File: src/rtl/load_store_unit.sv
// load_store_unit: MEM-stage RV32I load/store with byte lanes, load extension and exceptions.
module load_store_unit (
  input  logic        clk,
  input  logic        rst,
  input  logic        op_valid,
  input  logic        op_store,
  input  logic [2:0]  op_funct3,
  input  logic [31:0] op_addr,
  input  logic [31:0] op_wdata,
  input  logic [4:0]  op_rd,
  input  logic        flush,
  output logic [69:0] req,
  input  logic [33:0] resp,
  output logic        stall,
  output logic        ld_valid,
  output logic [31:0] ld_data,
  output logic [4:0]  ld_rd,
  output logic        exc_valid,
  output logic [1:0]  exc_cause,
  output logic [31:0] exc_addr
);
  typedef enum logic {IDLE, WAIT} state_t;
  state_t      state_q, state_d;
  logic        squash_q, squash_d;
  logic [4:0]  rd_q, rd_d;
  logic [2:0]  f3_q, f3_d;
  logic [1:0]  off_q, off_d;
  logic        ld_valid_q, ld_valid_d;
  logic [31:0] ld_data_q, ld_data_d;
  logic [4:0]  ld_rd_q, ld_rd_d;
  logic        exc_valid_q, exc_valid_d;
  logic [1:0]  exc_cause_q, exc_cause_d;
  logic [31:0] exc_addr_q, exc_addr_d;
  logic        resp_ready, resp_rvalid;
  logic [31:0] rdata;
  logic        illegal, misal, fault, go;
  logic [3:0]  be;
  logic [31:0] wdata, shifted, ext;
  assign {resp_ready, resp_rvalid, rdata} = resp;
  always_comb begin
    illegal = op_store ? (op_funct3[2] | (&op_funct3[1:0])) : ((&op_funct3[1:0]) | (op_funct3[2] & op_funct3[1]));
    misal   = (op_funct3[1:0] == 2'b01 & op_addr[0]) | (op_funct3[1:0] == 2'b10 & |op_addr[1:0]);
    fault   = illegal | misal;
    go      = rst & (state_q == IDLE) & op_valid & !fault & !flush;
    be      = op_funct3[1] ? 4'b1111 : op_funct3[0] ? 4'b0011 << op_addr[1:0] : 4'b0001 << op_addr[1:0];
    wdata   = op_funct3[1] ? op_wdata : op_funct3[0] ? {2{op_wdata[15:0]}} : {4{op_wdata[7:0]}};
    req     = {go & resp_ready, op_store, op_addr, be, wdata};
    stall   = rst & ((go & (!resp_ready | !op_store)) | (state_q == WAIT & !resp_rvalid));
    shifted = rdata >> {off_q, 3'b000};
    ext     = f3_q[1] ? shifted :
              f3_q[0] ? {{16{shifted[15] & !f3_q[2]}}, shifted[15:0]} :
                        {{24{shifted[7] & !f3_q[2]}}, shifted[7:0]};
    state_d     = state_q;
    squash_d    = squash_q;
    rd_d        = rd_q;
    f3_d        = f3_q;
    off_d       = off_q;
    ld_valid_d  = 1'b0;
    ld_data_d   = ld_data_q;
    ld_rd_d     = ld_rd_q;
    exc_valid_d = 1'b0;
    exc_cause_d = exc_cause_q;
    exc_addr_d  = exc_addr_q;
    if (state_q == IDLE) begin
      if (go & resp_ready & !op_store) begin
        state_d  = WAIT;
        squash_d = 1'b0;
        rd_d     = op_rd;
        f3_d     = op_funct3;
        off_d    = op_addr[1:0];
      end
      if (op_valid & fault & !flush) begin
        exc_valid_d = 1'b1;
        exc_cause_d = illegal ? 2'b11 : op_store ? 2'b10 : 2'b01;
        exc_addr_d  = op_addr;
      end
    end else begin
      squash_d = squash_q | flush;
      if (resp_rvalid) begin
        state_d    = IDLE;
        squash_d   = 1'b0;
        ld_valid_d = !(squash_q | flush);
        ld_data_d  = ext;
        ld_rd_d    = rd_q;
      end
    end
  end
  always_ff @(posedge clk or negedge rst) begin
    if (!rst) begin
      state_q     <= IDLE;
      squash_q    <= 1'b0;
      rd_q        <= '0;
      f3_q        <= '0;
      off_q       <= '0;
      ld_valid_q  <= 1'b0;
      ld_data_q   <= '0;
      ld_rd_q     <= '0;
      exc_valid_q <= 1'b0;
      exc_cause_q <= '0;
      exc_addr_q  <= '0;
    end else begin
      state_q     <= state_d;
      squash_q    <= squash_d;
      rd_q        <= rd_d;
      f3_q        <= f3_d;
      off_q       <= off_d;
      ld_valid_q  <= ld_valid_d;
      ld_data_q   <= ld_data_d;
      ld_rd_q     <= ld_rd_d;
      exc_valid_q <= exc_valid_d;
      exc_cause_q <= exc_cause_d;
      exc_addr_q  <= exc_addr_d;
    end
  end
  assign ld_valid  = ld_valid_q;
  assign ld_data   = ld_data_q;
  assign ld_rd     = ld_rd_q;
  assign exc_valid = exc_valid_q;
  assign exc_cause = exc_cause_q;
  assign exc_addr  = exc_addr_q;
endmodule

File: config.mk
export PLATFORM = ihp-sg13g2
export DESIGN_NAME = load_store_unit
export DESIGN_NICKNAME = d
export VERILOG_FILES = /design/src/rtl/load_store_unit.sv
export SDC_FILE = /design/constraint.sdc
export NUM_CORES = 1
export LEC_CHECK = 0
export BUFFER_PORTS_ARGS = -buffer_cell sg13g2_buf_2
export CORE_AREA = 20 20 160 163
export CTS_BUF_LIST = sg13g2_buf_8
export CTS_CLUSTER_SIZE = 5
export DETAILED_ROUTE_END_ITERATION = 7
export DIE_AREA = 0 0 180 183
export PLACE_DENSITY = 0.73
export SKIP_CTS_REPAIR_TIMING = 1
export SLEW_MARGIN = 20
export SYNTH_ARGS = -nofsm -noshare
export SYNTH_HDL_FRONTEND = slang
export SYNTH_SLANG_ARGS = --single-unit
export TNS_END_PERCENT = 5
File: constraint.sdc
create_clock -name clk -period 2.3 [get_ports clk]
set_input_delay 0 -clock clk [delete_from_list [all_inputs] [get_ports clk]]
set_output_delay 0 -clock clk [all_outputs]
set_load 0.05 [all_outputs]
==> impl_metrics.tcl, run 1 <==
set metrics [dict create \
    ant_nets 0 \
    fp.dieH_um 183 \
    crit_path_start_kind "flip-flop" \
    reg2reg_from "off_q[0]$_DFFE_PN0P_" \
    row_count 37 \
    nets 833 \
    io_buffers 254 \
    fp.dieW_um 180 \
    num_io_pins 255 \
    wl_mm 23.01 \
    path_class "reg2reg" \
    cts_tree "built" \
    worstSetupStartpoint "off_q[0]$_DFFE_PN0P_" \
    cellLeakagePower_nw 607.2 \
    metal4_usage_pct 0.2349 \
    synth_fp_nets 549 \
    finalCriticalPeriod_ns 1.510 \
    overflow 0 \
    place_inst 666 \
    ys_seq_area_share_pct 51.33 \
    relSlewSlack_pct 80.91 \
    grt_start_max_net_pins 17 \
    cts_root_buf "buf_8" \
    pre_cts_slack_ns 0.7995 \
    grt_use_metal3_pct 14.64 \
    cp.required_ns 2.41 \
    layout_commonest_cell "buf_2" \
    synth_ff_type "dfrbpq_1" \
    place_congestion 0.6557 \
    clock-sinks 85 \
    drtIter0Drc 219 \
    finalSetupViolations 0 \
    drv_fanout 1 \
    top_usage_layer "Metal2" \
    layoutNonFillerInstCount 731 \
    netlist_instances 438 \
    synthDominantCellAreaShare_pct 51.33 \
    grt_pass1_wl_mm 32.70 \
    end_kind "flip-flop" \
    hold_path_class "in2reg" \
    grtUsagemetal2_pct 22.06 \
    clk_latency_ns 0.23 \
    viasPerCell 5.617 \
    synth_seq_cells 85 \
    core_mm2 0.01954 \
    final_cell_mix "254 x buf_2, 90 x mux2_1, 85 x dfrbpq_1, 48 x a22oi_1, 48 x buf_1" \
    vias 4106 \
    peakVddDrop_v 0.004485 \
    n_tap_cell 0 \
    ys_warn_count 1 \
    status "complete, but fails checks" \
    hold_path.startpoint "resp[32]" \
    tightestPinTransition_ns 0.4786 \
    path_max_fanout 8 \
    path_clk_slew_ns 0.03 \
    num_antenna_cells 0 \
    cts-htree-levels 4 \
    arrival_ns 1.62 \
    syn-cell-area_mm2 0.008114 \
    drt_pass1_iterations 4 \
    track_usage_pct 8.998 \
    cts_max_path_buffers 2 \
    power_density_mw_per_mm2 451.6 \
    ys_top_cells_by_area "dfrbpq_1 51%, mux2_1 20%, a22oi_1 6.4%" \
    violations "max-fanout violations" \
    dpl_cell_area_mm2 0.01016 \
    postSynthAreaPerCell_um2 18.53 \
    hold_viol_final 0 \
    areaGrowthSynthToFinish_pct 38.33 \
    post-synth-top-area-cell "dfrbpq_1" \
    wl_per_cell_um 31.48 \
    fin_hold_ws_ns 0.002270 \
    antenna_found_initial 0 \
    grt_pass1_vias 4307 \
    total_power_mw 5.069 \
    drc 0 \
    cap_violations 0 \
    dieArea_mm2 0.03294 \
    skew_ns 0.004457 \
    max_clock_freq_ghz 0.6623 \
    grt_setup_unrepaired "no" \
    fin_util_pct 57.45 \
    synth_cell_types 27 \
    period_share_pct 65.65 \
    finalWorstSetupSlack_ns 0.7900 \
    start_util_pct 41.53 \
    slew_viol_final 0 \
    cts_made_buffers 17 \
    hpwl_mm 18.97 \
    final_layout_size_suffix_gt1_share_pct 37.62 \
    tns_ns 0 \
    design_area_mm2 0.01122 \
]
[synth_stat cells, types with 2 or more instances]
| cell type | number |
|---|---|
| mux2_1 | 90 |
| dfrbpq_1 | 85 |
| buf_1 | 57 |
| a22oi_1 | 48 |
| inv_1 | 30 |
| nor2b_1 | 23 |
| o21ai_1 | 20 |
| nand2_1 | 19 |
| a21oi_1 | 17 |
| buf_2 | 13 |
| or2_1 | 8 |
| nor2_1 | 5 |
| nand2b_1 | 4 |
| buf_4 | 2 |
| buf_8 | 2 |
| nand4_1 | 2 |
| nor3_2 | 2 |
| or3_1 | 2 |
[per-layer routing]
metal	wire length, µm	vias to the layer above	share of wire [%]
Metal1	-	2127	-
Metal2	12080	1883	53
Metal3	10350	96	45
Metal5	0	-	0
Metal4	582	0	2.5
[cell type report]
class                      count  area [µm²]
clock buffer                  17       401.0
clock inverter                11       59.88
fill                        1032        8312
inverter                      30       163.3
multi-input combinational    249        3179
sequential                    85        4164
timing repair buffer         339        3257
[critical path, cell delays in order (launching register included)]
cell and delay [ns]:
dfrbpq_1 0.21, buf_1 0.15, buf_1 0.19, buf_1 0.20, buf_1 0.20, mux2_1 0.22, nand2_1 0.05, o21ai_1 0.05
mux2_1 0.12
[where the power goes]
group          switching, mW  internal [mW]  total, mW
logic                   1.04          0.550       1.59
clock network          0.391          0.552      0.944
registers              0.120           2.42       2.54
total                   1.55           3.52       5.07
[final timing paths]
kind / end / slack (ns) / depth (start not counted)
hold / removal: state_q$_DFF_PN0_ / 0.002 / 3
hold reg to reg: ld_data[9]$_DFFE_PN0P_ / 0.30 / 2
max in group asynchronous: rd_q[2]$_DFFE_PN0P_ / 1.40 / 5
setup reg to reg: ld_data[3]$_DFFE_PN0P_ / 0.79 / 8
setup / recovery: ld_data[3]$_DFFE_PN0P_ / 0.79 / 8
min in group asynchronous: exc_addr[10]$_DFFE_PN0P_ / 0.33 / 3
[flip-flops by register name, indices dropped and copies added (netlist names)]
name and cells:
rd_q 5, state_q 1, exc_valid 1, f3_q 3
exc_cause 2, off_q 2, ld_valid 1, exc_addr 32
ld_data 32, squash_q 1, ld_rd 5
[cell families (layout without fill, tap and decap cells)]
| group | Yosys count | in the layout | synth area share (%) |
|---|---|---|---|
| muxes | 90 | 90 | 20.13 |
| buffers and inverters | 104 | 397 | 9.506 |
| and+or+nand+nor | 72 | 72 | 8.141 |
| AOI/OAI and AO/OA | 87 | 87 | 10.89 |
| DFF | 85 | 85 | 51.33 |
(Power assumes the default switching activity.)
==> inputs of run 2 (changes only) <==
ABC_AREA = 1   (was default)
CORE_AREA = 20 20 165 168   (was 20 20 160 163)
DIE_AREA = 0 0 185 188   (was 0 0 180 183)
PLACE_DENSITY = 0.75   (was 0.73)
clock period = 1.3 ns   (was 2.3 ns; I/O delays follow)
==> impl_metrics.tcl, run 2 <==
set metrics [dict create \
    status "complete, but fails checks" \
    violations "max-fanout violations" \
    wl_mm 23.47 \
    hpwl_mm 18.99 \
    critPathBufInv 5 \
    layout_commonest_cell "buf_2" \
    postSynthAreaPerCell_um2 16.04 \
    grt_pass1_wl_mm 32.81 \
    power_density_mw_per_mm2 797.4 \
    cp.required_ns 1.41 \
    critPathSlowestCell "dlygate4sd3_1" \
    place_congestion 0.6334 \
    dieArea_mm2 0.03478 \
    synthMuxAreaShare_pct 10.72 \
    drc 0 \
    hold_viol_final 0 \
    path_max_fanout 8 \
    cts_max_path_buffers 2 \
    arrival_ns 1.32 \
    relSlewSlack_pct 84.38 \
    crit_path_frequent_cell "nand2_1" \
    viasPerCell 5.434 \
    r2r-end "ld_data[12]$_DFFE_PN0P_" \
    wl_per_cell_um 27.74 \
    synth_ff_type "dfrbpq_1" \
    slew_viol_final 0 \
    worstHoldPathCells 4 \
    synth_seq_cells 85 \
    grtUsagemetal2_pct 21.30 \
    ant_nets 0 \
    grt_start_max_net_pins 17 \
    crit_path_start_kind "input pin" \
    metal4_usage_pct 0.08882 \
    nets 948 \
    worstSetupStartpoint "op_funct3[2]" \
    grt_setup_unrepaired "no" \
    synth_cell_types 25 \
    end_kind "flip-flop" \
    num_io_pins 255 \
    synth-xor-area-share_pct 0 \
    synth_compound_area_share_pct 10.53 \
    cts_tree "built" \
    syn-cell-area_mm2 0.008631 \
    final_layout_size_suffix_gt1_share_pct 40.19 \
    worstRegToRegCells 6 \
    core_mm2 0.02075 \
    cp_slowest_stage_delay_ns 0.36 \
    synth_simple_gate_area_share_pct 19.26 \
    fp.dieW_um 185 \
    netlist_instances 538 \
    r2r_slack_ns 0.13 \
    track_usage_pct 8.433 \
    clk_latency_ns 0.23 \
    clock-sinks 85 \
    ys_warn_count 1 \
    reg2reg_from "off_q[1]$_DFFE_PN0P_" \
    tns_ns 0 \
    tightestPinTransition_ns 0.3916 \
    vias 4597 \
    top_usage_layer "Metal2" \
    cellLeakagePower_nw 648.1 \
    fp.dieH_um 188 \
    ys_top_cells_by_area "dfrbpq_1 48%, mux2_1 11%, o21ai_1 7.4%" \
    overflow 0 \
    areaGrowthSynthToFinish_pct 36.24 \
    holdPathEnd "state_q$_DFF_PN0_" \
    skew_ns 0.009347 \
    cp_top_family "buffers and inverters" \
    row_count 38 \
    antenna_found_initial 0 \
    cts-htree-levels 4 \
    path_clk_slew_ns 0.03 \
    path_class "in2reg" \
    drt_pass1_iterations 4 \
    io_buffers 254 \
    crit_chain "dlygate4sd3_1 > buf_2 > inv_1 > nand2_1 > nand2b_2 > nand2_1 > nand2_2 > buf_4 > buf_1 > mux2_1" \
    ys_seq_area_share_pct 48.24 \
    synth_fp_nets 649 \
    num_antenna_cells 0 \
    grt_use_metal3_pct 13.17 \
    finalCriticalPeriod_ns 1.217 \
    hold_path.startpoint "resp[32]" \
    max_clock_freq_ghz 0.8217 \
    wl_metal4_um 550 \
    drtIter0Drc 231 \
    wl_metal3_mm 10.16 \
    synth_comb_area_leader "simple AND/OR/NAND/NOR gates" \
    n_tap_cell 0 \
    ys_top_cells_by_count "85 x dfrbpq_1, 70 x o21ai_1, 51 x mux2_1, 50 x buf_1, 49 x nand2_1" \
    finalSetupViolations 0 \
    drv_fanout 1 \
    drt-metal2-wl_mm 12.76 \
    fin_util_pct 56.66 \
    cts_root_buf "buf_8" \
    post-synth-top-area-cell "dfrbpq_1" \
    cts_made_buffers 17 \
    synthDominantCellAreaShare_pct 48.24 \
    start_util_pct 41.59 \
    period_share_pct 93.62 \
    cap_violations 0 \
    hold_path_class "in2reg" \
    synth.most_common_cell "dfrbpq_1" \
    grt_pass1_vias 4644 \
    peakVddDrop_v 0.006852 \
    final_cell_mix "260 x buf_2, 85 x dfrbpq_1, 70 x o21ai_1, 51 x mux2_1" \
]
-- run 2: through the flow --
stage | cell area, µm² | std cells | hold slack (ns) | power, mW | setup slack [ns]
3_5_place_dp | 10680 | 780 | 0.1398 | 7.689 | 0.1509
4_1_cts | 11140 | 808 | -0.1048 | 9.367 | 0.1418
5_1_grt | 11760 | 846 | 0.03095 | 9.756 | 0.004875
6_report | 11760 | 846 | 0.007684 | 9.377 | 0.08298
3_3_place_gp | 10680 | 780 | 0.1421 | 7.656 | 0.1745
2_1_floorplan | 8631 | 538 | 0.05872 | 6.728 | 0.3517
-- run 2: final cells by class --
class	instances	area (µm²)
Inverter	43	250.4
Sequential cell	85	4164
Multi-Input combinational cell	340	3496
Clock inverter	11	59.88
Fill cell	1144	8994
Timing Repair Buffer	350	3387
Clock buffer	17	401.0
-- run 2: worst max path at each step --
stage	end	slack, ns	cells after the start
final	exc_addr[27]$_DFFE_PN0P_	0.08	10
after floorplan	ld_data[21]$_DFFE_PN0P_	0.35	9
after global routing	exc_addr[27]$_DFFE_PN0P_	0.005	10
after global placement	ld_data[11]$_DFFE_PN0P_	0.17	6
after CTS	ld_data[12]$_DFFE_PN0P_	0.14	5
after detailed placement	ld_data[11]$_DFFE_PN0P_	0.15	5
-- run 2: worst register-to-register path, stage by stage, from the launching register on --
cell	delay (ns)
dfrbpq_1	0.27
buf_1	0.20
buf_2	0.16
buf_1	0.18
a21oi_1	0.10
o21ai_1	0.06
a21oi_1	0.07
-- run 2: layer usage --
| metal | up-vias | share of wire, % |
|---|---|---|
| Metal1 | 2398 | - |
| Metal2 | 2114 | 54 |
| Metal3 | 85 | 43 |
| Metal4 | 0 | 2.3 |
| Metal5 | - | 0 |
-- run 2: logic make-up after synthesis --
logic type      after synthesis
simple gates                190
buf+inv                     113
compound gates               99
flops                        85
mux                          51
-- run 2: power breakdown --
group / total [mW] / switching, mW / internal, mW
Clock: 1.66 / 0.682 / 0.977
Combinational: 3.08 / 2.08 / 0.997
Sequential: 4.64 / 0.244 / 4.40
Total: 9.38 / 3.00 / 6.37
==> inputs of run 3 (changes only) <==
CORE_AREA = 20 20 179 182   (was 20 20 165 168)
DIE_AREA = 0 0 199 202   (was 0 0 185 188)
PLACE_DENSITY = default   (was 0.75)
SLEW_MARGIN = default   (was 20)
TNS_END_PERCENT = 1   (was 5)
==> impl_metrics.tcl, run 3 (synthesized netlist as in run 2, its figures left out) <==
set metrics [dict create \
    path_class "reg2reg" \
    final_layout_size_suffix_gt1_share_pct 39.98 \
    worstRegToRegCells 8 \
    violations "max-fanout violations" \
    viasPerCell 5.300 \
    peakVddDrop_v 0.01024 \
    reg2reg_from "off_q[0]$_DFFE_PN0P_" \
    drc 0 \
    path_clk_slew_ns 0.03 \
    cts_max_path_buffers 2 \
    tns_ns 0 \
    ant_nets 0 \
    tightestPinTransition_ns 0.3301 \
    cts-htree-levels 4 \
    finalSetupViolations 0 \
    finalCriticalPeriod_ns 1.141 \
    cp.required_ns 1.40 \
    place_congestion 0.6288 \
    grt_start_max_net_pins 17 \
    grt_pass1_wl_mm 32.48 \
    drtIter0Drc 201 \
    n_tap_cell 0 \
    drt_pass1_iterations 4 \
    crit_path_end "ld_data[13]$_DFFE_PN0P_" \
    worstSetupStartpoint "off_q[0]$_DFFE_PN0P_" \
    fp.dieH_um 202 \
    place_inst 777 \
    wl_metal3_mm 10.76 \
    wl_mm 23.82 \
    clk_latency_ns 0.23 \
    period_share_pct 87.78 \
    cts_made_buffers 17 \
    clock-sinks 85 \
    hpwl_mm 19.10 \
    num_antenna_cells 0 \
    final_cell_mix "259 x buf_2, 85 x dfrbpq_1, 70 x o21ai_1, 51 x mux2_1" \
    num_io_pins 255 \
    layoutNonFillerInstCount 843 \
    slew_viol_final 0 \
    power_density_mw_per_mm2 800.2 \
    layout_commonest_cell "buf_2" \
    vias 4468 \
    areaGrowthSynthToFinish_pct 35.70 \
    relSlewSlack_pct 86.84 \
    grt_setup_unrepaired "no" \
    wl_metal4_um 425 \
    cap_violations 0 \
    drv_fanout 1 \
    io_buffers 254 \
    track_usage_pct 7.291 \
    hold_path_class "in2reg" \
    drt-metal2-wl_mm 12.64 \
    start_util_pct 34.32 \
    fin_util_pct 46.57 \
    crit_path_start_kind "flip-flop" \
    fp.dieW_um 199 \
    core_mm2 0.02515 \
    skew_ns 0.004273 \
    r2r-end "ld_data[13]$_DFFE_PN0P_" \
    cellLeakagePower_nw 922.5 \
    cts_root_buf "buf_8" \
    path_max_fanout 8 \
    grt_pass1_vias 4532 \
    row_count 42 \
    status "complete, but fails checks" \
    max_clock_freq_ghz 0.8763 \
    antenna_found_initial 0 \
    nets 945 \
    wl_per_cell_um 28.26 \
    arrival_ns 1.24 \
    r2r_slack_ns 0.16 \
    total_power_mw 9.372 \
    end_kind "flip-flop" \
    cts_tree "built" \
    dieArea_mm2 0.04020 \
    overflow 0 \
    hold_viol_final 0 \
]
-- run 3: how the worst min path moves through the flow --
stage                from                 endpoint  slack, ns  cells after the start
2_1_floorplan       flush       ld_valid$_DFF_PN0_       0.06                      1
3_3_place_gp        flush       ld_valid$_DFF_PN0_       0.15                      2
3_5_place_dp        flush       ld_valid$_DFF_PN0_       0.15                      2
4_1_cts             flush       ld_valid$_DFF_PN0_      -0.10                      2
5_1_grt        op_addr[1]  exc_addr[1]$_DFFE_PN0P_       0.02                      3
6_report       op_addr[0]  exc_addr[0]$_DFFE_PN0P_       0.02                      3
-- run 3: report_power, final --
| part | internal (mW) | total, mW | switching, mW |
|---|---|---|---|
| sequential | 4.40 | 4.64 | 0.239 |
| clock | 0.978 | 1.69 | 0.709 |
| combinational | 0.994 | 3.05 | 2.05 |
-- run 3: area by class of cell --
type | count | area, µm²
flip-flops and latches | 85 | 4164
clock buffers | 17 | 401.0
clock inverters | 11 | 59.88
repair buffers | 347 | 3340
multi-input cells | 340 | 3496
inverters | 43 | 250.4
fillers | 1494 | 13440
-- run 3: per-stage QoR --
| step | hold WS [ns] | worst slack, ns | cell area (µm²) |
|---|---|---|---|
| 2_1_floorplan | 0.05872 | 0.3517 | 8631 |
| 3_3_place_gp | 0.1474 | 0.2138 | 10630 |
| 3_5_place_dp | 0.1470 | 0.1642 | 10630 |
| 4_1_cts | -0.1011 | 0.1588 | 11090 |
| 5_1_grt | 0.02252 | 0.01652 | 11710 |
| 6_report | 0.02476 | 0.1588 | 11710 |
-- run 3: layer usage --
metal | share of wire (%) | GRT usage (%)
Metal3 | 45 | 12.17
Metal2 | 53 | 17.51
Metal5 | 0 | 0
Metal4 | 1.8 | 0
-- run 3: critical path: stages, from the launching register on --
cell	delay, ns
dfrbpq_1	0.24
inv_2	0.07
buf_2	0.11
buf_1	0.16
buf_1	0.11
nand2_1	0.09
a21oi_1	0.09
o21ai_1	0.06
a21oi_1	0.08
